**src/rtl/counter_prog_multi.sv**
```systemverilog
// Multi-channel programmable tick generator: NCH independent counters with runtime-loadable
// divisors, each emitting a registered one-cycle tick every d enabled clocks (periodic or one-shot).
module counter_prog_multi #(
    parameter int unsigned WIDTH       = 16,
    parameter int unsigned NCH         = 4,
    parameter int unsigned DEFAULT_DIV = 25000
) (
    input  logic                   clk,
    input  logic                   reset,
    input  logic                   en,
    input  logic                   wr_en,
    input  logic [$clog2(NCH)-1:0] wr_ch,
    input  logic [WIDTH-1:0]       wr_div,
    input  logic                   wr_mode,
    input  logic [NCH-1:0]         start,
    input  logic [NCH-1:0]         stop,
    output logic [NCH-1:0]         tick,
    output logic [NCH-1:0]         active,
    output logic [NCH*WIDTH-1:0]   count
);

    localparam int unsigned ChW = $clog2(NCH);
    localparam logic [WIDTH-1:0] DefDiv = WIDTH'(DEFAULT_DIV);

    for (genvar i = 0; i < NCH; i++) begin : g_ch
        logic [WIDTH-1:0] div_q, div_d;
        logic [WIDTH-1:0] cnt_q, cnt_d;
        logic [WIDTH-1:0] eff_div;
        logic             mode_q, mode_d;
        logic             act_q, act_d;
        logic             tick_q, tick_d;
        logic             wr_hit;
        logic             at_end;

        // Out-of-range channel numbers never match, so such writes are dropped.
        assign wr_hit  = wr_en && (wr_ch == ChW'(i));
        assign eff_div = (div_q == '0) ? WIDTH'(1) : div_q;
        assign at_end  = (cnt_q == eff_div - WIDTH'(1));

        always_comb begin
            div_d  = div_q;
            mode_d = mode_q;
            cnt_d  = cnt_q;
            act_d  = act_q;
            tick_d = 1'b0;
            if (wr_hit) begin
                div_d  = wr_div;
                mode_d = wr_mode;
                cnt_d  = '0;
                // A write leaves active alone, but a coincident stop/start still applies.
                if (stop[i]) begin
                    act_d = 1'b0;
                end else if (start[i]) begin
                    act_d = 1'b1;
                end
            end else if (stop[i]) begin
                act_d = 1'b0;
            end else if (start[i]) begin
                cnt_d = '0;
                act_d = 1'b1;
            end else if (en && act_q) begin
                if (at_end) begin
                    cnt_d  = '0;
                    tick_d = 1'b1;
                    if (mode_q) begin
                        act_d = 1'b0;
                    end
                end else begin
                    cnt_d = cnt_q + WIDTH'(1);
                end
            end
        end

        always_ff @(posedge clk) begin
            if (reset) begin
                div_q  <= DefDiv;
                mode_q <= 1'b0;
                cnt_q  <= '0;
                act_q  <= 1'b1;
                tick_q <= 1'b0;
            end else begin
                div_q  <= div_d;
                mode_q <= mode_d;
                cnt_q  <= cnt_d;
                act_q  <= act_d;
                tick_q <= tick_d;
            end
        end

        assign tick[i]                  = tick_q;
        assign active[i]                = act_q;
        assign count[i*WIDTH +: WIDTH] = cnt_q;
    end

endmodule

```
**config.mk**
```make
export PLATFORM = asap7
export DESIGN_NAME = counter_prog_multi
export DESIGN_NICKNAME = d
export VERILOG_FILES = /design/src/rtl/counter_prog_multi.sv
export SDC_FILE = /design/constraint.sdc
export NUM_CORES = 1
export LEC_CHECK = 0
export BUFFER_PORTS_ARGS = -buffer_cell BUFx2_ASAP7_75t_R
export CORE_MARGIN = 1.5
export CORE_UTILIZATION = 61
export CORNER = BC
export DETAILED_ROUTE_END_ITERATION = 10
export GPL_TIMING_DRIVEN = 1
export HOLD_SLACK_MARGIN = 12.0
export PLACE_DENSITY_LB_ADDON = 0.3
export SYNTH_ARGS = -nofsm -noshare
export SYNTH_HDL_FRONTEND = slang
export SYNTH_SLANG_ARGS = --single-unit
```
**constraint.sdc**
```tcl
# times in ps, capacitances in fF
create_clock -name clk -period 305 [get_ports clk]
set_input_delay 0 -clock clk [delete_from_list [all_inputs] [get_ports clk]]
set_output_delay 0 -clock clk [all_outputs]
set_load 0.5 [all_outputs]
```
; Yosys cells after proc, flatten, opt, wreduce, memory -nomap -nowiden
; Index checks and enable logic that the tools add are counted.
[classes]
addsub = 8
eq_ne = 11
muxes = 52
bitwise = 8
reduce_logical = 45
[ops]
columns = cell, count
row1 = two-way mux 16 bit, 16
row2 = "adder 16 x 1 -> 16 bit, second input constant", 4
row3 = == test 16 bit, 4
row4 = zero test 16 bit, 4
row5 = "subtractor 16 x 1 -> 16 bit, second input constant", 4
row6 = two-way mux 1 bit, 36
row7 = nonzero test 3 bit, 12
row8 = OR reduction 5 bit, 4
row9 = AND reduction 4 bit, 4
row10 = "!= test 3 bit, second input constant", 4
row11 = logical AND 1 bit, 8
row12 = NOT 1 bit, 8
row13 = AND reduction 2 bit, 4
row14 = nonzero test 2 bit, 4
row15 = OR reduction 2 bit, 4
row16 = "== test 2 bit, second input constant", 2
row17 = "== test 2 x 1 -> 1 bit, second input constant", 1
row18 = zero test 2 bit, 1
[totals]
ff_bits = 140
out_inout_bits = 72
wordCells = 144

; Depth between registers and ports, before layout
[logic_depth]
ltp_word = 9
depth_mapped = 10

; Least setup slack after synthesis
; Ideal clock, no wire load.
[synth_path]
path_kind = reg-to-reg
startpoint = register g_ch[3].div_q[1]
endpoint = register g_ch[3].act_q
setup_ps = 9.2
arrival_time_ps = 276.3
required_time_ps = 295.8
slack_ps = 19.5
stages_incl_launch_ff = 10
path_buffers = 1
period_less_slack_ps = 285.5
path_cell_list = DFFHQNx1 AND4x1 AND2x2 AND4x1 XNOR2x2 OR4x1 OR4x1 BUFx3 OR4x1 AO221x1
[synth_via]
elab_chain_cells = 6
[synth_rtl]
columns = item, line
row1 = "start, declared", 26  ; logic [WIDTH-1:0] div_q, div_d;
row2 = "start signal, assigned", 76  ; div_q <= DefDiv;
row3 = "start signal, assigned", 82  ; div_q <= div_d;
row4 = zero test 16 bit, 37  ; assign eff_div = (div_q == '0) ? WIDTH'(1) : div_q;
row5 = two-way mux 16 bit *, 37
row6 = subtractor 16 x 1 -> 16 bit *, 38  ; assign at_end = (cnt_q == eff_div - WIDTH'(1));
row7 = == test 16 bit *, 38
row8 = nonzero test 3 bit (no line) *, n/a
row9 = AND reduction 4 bit (no line) *, n/a
row10 = "end signal, assigned", 85  ; act_q <= act_d;
row11 = "end, declared", 30  ; logic act_q, act_d;
; Every way passes the cells marked *; elsewhere a longest branch is shown, timed or not.
; A chain may end at the register's enable or synchronous reset.

; Final worst setup path
[layout_path]
startpoint = register g_ch[0].div_q[13]
endpoint = register g_ch[0].cnt_q[2]
[layout_via]
elab_chain_cells = 7
[layout_rtl]
columns = item, line
row1 = "start, declared", 26
row2 = "start signal, assigned", 76
row3 = "start signal, assigned", 82
row4 = zero test 16 bit, 37
row5 = two-way mux 16 bit *, 37
row6 = subtractor 16 x 1 -> 16 bit *, 38
row7 = == test 16 bit *, 38
row8 = two-way mux 16 bit *, 62  ; if (at_end) begin
row9 = two-way mux 16 bit *, 61  ; end else if (en && act_q) begin
row10 = two-way mux 16 bit *, 58  ; end else if (start[i]) begin
row11 = "end signal, assigned", 84  ; cnt_q <= cnt_d;
row12 = "end, declared", 27  ; logic [WIDTH-1:0] cnt_q, cnt_d;
; Every way passes the cells marked *; elsewhere a longest branch is shown, timed or not. The select of a mux whose other input is x is not followed.

==> summary.md <==
| Metric | Value |
|---|---|
| WL final | `between 3 and 4 mm` |
| CTS Buf Count | `17` |
| Final WS setup | `9.13 ps` |
| Worst Hold End | `g_ch[0].div_q[12]` |
| Setup CP Type | `flip-flop to flip-flop` |
| Via/cell ratio | `between 7 and 8` |
| FF-to-FF End | `g_ch[0].cnt_q[2]` |
| DRC Markers | `0` |
| Root Driver | `BUFx4` |
| Worst slew pin tran | `between 150 and 200 ps` |
| Filler cell count | `approximately 1,100` |
| Die Footprint | `between 300 and 400 um2` |
| Worst vdd ir | `approximately 5.3 mV` |
| Rel. slew slack | `0.423` |
| Post-Syn Area | `approximately 140 um2` |
| Worst-Skew Late Latency | `65 ps` |
| Die width | `between 15 and 20 um` |
| PortBufs | `102` |
| Final Instance Area | `between 150 and 200 um2` |
| Layout cell share with drive strength beyond 1 | `0.418` |
| Post-route ant nets | `0` |
| Post-DP Area | `151 um2` |
| Power per cell area | `10,400 nW/um2` |
| Total power | `around 1.8 mW` |
| GRT Overall Usage | `0.119` |
| Hold path start | `wr_div[12]` |
| First-pass GRT wire length | `between 5 and 6 mm` |
| Hold slack | `12.0 ps` |
| Die height | `between 15 and 20 um` |
| Max Clk Rate | `~3400 MHz` |
| Final Wtd Congestion | `0.611` |
| Final Util | `0.751` |
| Nets | `1,484` |
| Non-Filler Instances | `roughly 1,600` |
| Register area share after synthesis | `0.288` |
| Reg2reg path depth | `9` |
| Worst Setup End Kind | `flip-flop` |
| Multi-input gate area | `88.3 um2` |
| Clock-pin slew on the worst setup and hold paths | `roughly 12 ps` |
| Maxcap violations | `0` |
| CTS sink cnt | `140` |
| Hold crit path type | `input port to flip-flop` |
| ANT cells | `0` |
| Reg-to-Reg Start | `g_ch[0].div_q[13]` |
| Syn_nets | `around 1,200` |
| Flop2flop setup slack | `9 ps` |
| Setup TNS | `0 ps` |
| Synth Register Bits | `140` |
| Hold Path Depth | `6` |
| HPWL after detailed placement | `2.22 mm` |
| Top Ports | `a little over 100` |
| P&R area growth vs syn | `19.6%` |
| Global route total overflow | `0` |
| Vias in the first global route | `around 11,000` |
| CTS max path bufs | `2` |
| Final-report hold violation count | `0` |
| Placed insts | `1,371` |
| CTS tree | `done` |
| Syn_area_per_cell | `roughly 0.12 um2` |
| DRT iter0 DRCs | `between 300 and 400` |
| Predominant post-synthesis flop cell | `DFFHQNx1` |
| RSZ-0062 raised after global routing | `false` |
| P_leak | `approximately 120 nW` |
| Drt pass-1 iters | `4` |
| Largest net degree at the start of global routing | `37` |
| Clock period minus worst slack | `roughly 300 ps` |
| Starting Density | `0.628` |
| Wire length per cell | `roughly 2.1 um` |
| Outcome | `finished clean` |
| Register Area | `between 40 and 50 um2` |
| CP Data Arrival Time | `about 350 ps` |
| Synthesized instance count | `1,183` |
| Async SR Flop Fraction | `0` |
| Setup violators final | `0` |
| Ys Warns | `1` |
| Pins Over Slew Limit | `0` |
| CP required | `approximately 360 ps` |
| Rows | `55` |
| Synth cell types | `38` |
| Final Skew | `slightly above 4 ps` |
| Place WS | `13.9 ps` |
| CP startpoint kind | `flip-flop` |
| Core area | `about 230 um2` |
| Crit Path Max Fanout | `19` |
| Fin crit share | `0.970` |
| Max H-tree Level | `4` |
| Via count | `~12,000` |
cell usage after synthesis (12+ instances only):
cell type    n  area, um2
DFFHQNx1   140       40.8
INVx1      133       5.82
NAND2x1    105       9.19
AO21x1      94       8.22
BUFx2       78       5.69
AND4x1      60       6.12
OR2x2       56       4.90
OR4x1       55       5.61
OA211x2     53       6.18
OR3x1       49       4.29
XNOR2x2     46       7.38
AND5x1      38       4.43
AND3x1      36       3.15
OAI21x1     36       4.20
NOR2x1      31       2.71
AND2x2      25       2.19
OA21x2      25       2.55
XOR2x2      23       3.69
OR5x1       20       2.33
AOI21x1     15       1.75
AO221x1     12       1.75
area by class of cell:
cell class,count,area share
inverters,133,0.0344
clock buffers,24,0.0287
multi-input cells,822,0.521
clock inverters,7,0.00344
well taps,110,0.0189
flip-flops and latches,140,0.241
repair buffers,339,0.152
per-layer routing:
metal | part of all wire | global-route usage | wire, um
M2 | 0.35 | 0.271 | 1140
M3 | 0.51 | 0.254 | 1690
M4 | 0.12 | 0.0296 | 382
M5 | 0.023 | 0.0223 | 76
M6 | 0 | 0 | 0
M7 | 0 | 0 | 0
state kept, by name (all words and copies together) (netlist names):
register / flops
g_ch.act_q: 4
g_ch.cnt_q: 64
g_ch.div_q: 64
g_ch.mode_q: 4
g_ch.tick_q: 4
cells in the final DEF (no fill, tap or decap), types with 3 or more instances in the layout:
cell type	netlist	routed
AOI21x1	15	15
NAND2x1	105	105
NOR3x1	4	4
AND4x2	3	3
BUFx2	78	277
OA21x2	25	25
AND4x1	60	60
OR2x2	56	56
OA22x2	3	3
OR3x1	49	49
NOR2x1	31	31
INVx3	0	5
OA211x2	53	53
AO21x1	94	94
AND5x1	38	38
AO221x1	12	12
OR5x1	20	20
BUFx3	8	62
NAND3x1	9	9
AND5x2	3	3
INVx1	133	133
OR4x1	55	55
AND2x2	25	25
AO32x1	3	3
BUFx10	0	16
AND3x1	36	36
AOI211x1	9	9
XNOR2x2	46	46
OAI21x1	36	36
XOR2x2	23	23
DFFHQNx1	140	140
cells by family (layout without fill, tap and decap cells):
group | after synthesis | after routing | synth area share
flip-flops | 140 | 140 | 0.288
AND/OR/NAND/NOR | 496 | 496 | 0.345
XOR/XNOR | 70 | 70 | 0.0794
AO/OA/AOI/OAI | 256 | 256 | 0.199
buffers and inverters | 221 | 503 | 0.0881
repair_timing:
action / 4_1_cts / 5_1_grt
setup buffers: 0 / 0
hold buffers: 172 / 1
resized for setup: 0 / 0
hold endpoints to repair: 136 / 1
power breakdown:
group          internal [mW]  leakage, nW  switching, mW
logic                  0.141         90.1          0.134
registers              0.716         22.0         0.0165
clock network          0.456         5.03          0.301
total                   1.31          117          0.451
how the worst max path moves through the flow:
| stage | from | end | slack [ps] |
|---|---|---|---|
| finish | g_ch[0].div_q[13] | g_ch[0].cnt_q[2] | 9 |
| global route | g_ch[0].div_q[13] | g_ch[0].cnt_q[2] | 5 |
| CTS | g_ch[0].div_q[13] | g_ch[0].cnt_q[2] | 13 |
| detailed placement | g_ch[3].div_q[13] | g_ch[3].cnt_q[9] | 14 |
| global placement | g_ch[3].div_q[13] | g_ch[3].cnt_q[12] | 15 |
| floorplan | g_ch[3].div_q[1] | g_ch[3].act_q | 19 |
critical path, cell delays in order (launching register included):
cell	delay (ps)
DFFHQNx1	46
AND4x1	39
AND5x2	38
AND5x1	31
OR4x1	14
AND4x1	22
AND5x2	49
OR4x1	22
AOI21x1	8
BUFx2	13
No activity file was read; power rests on OpenSTA's default activity.
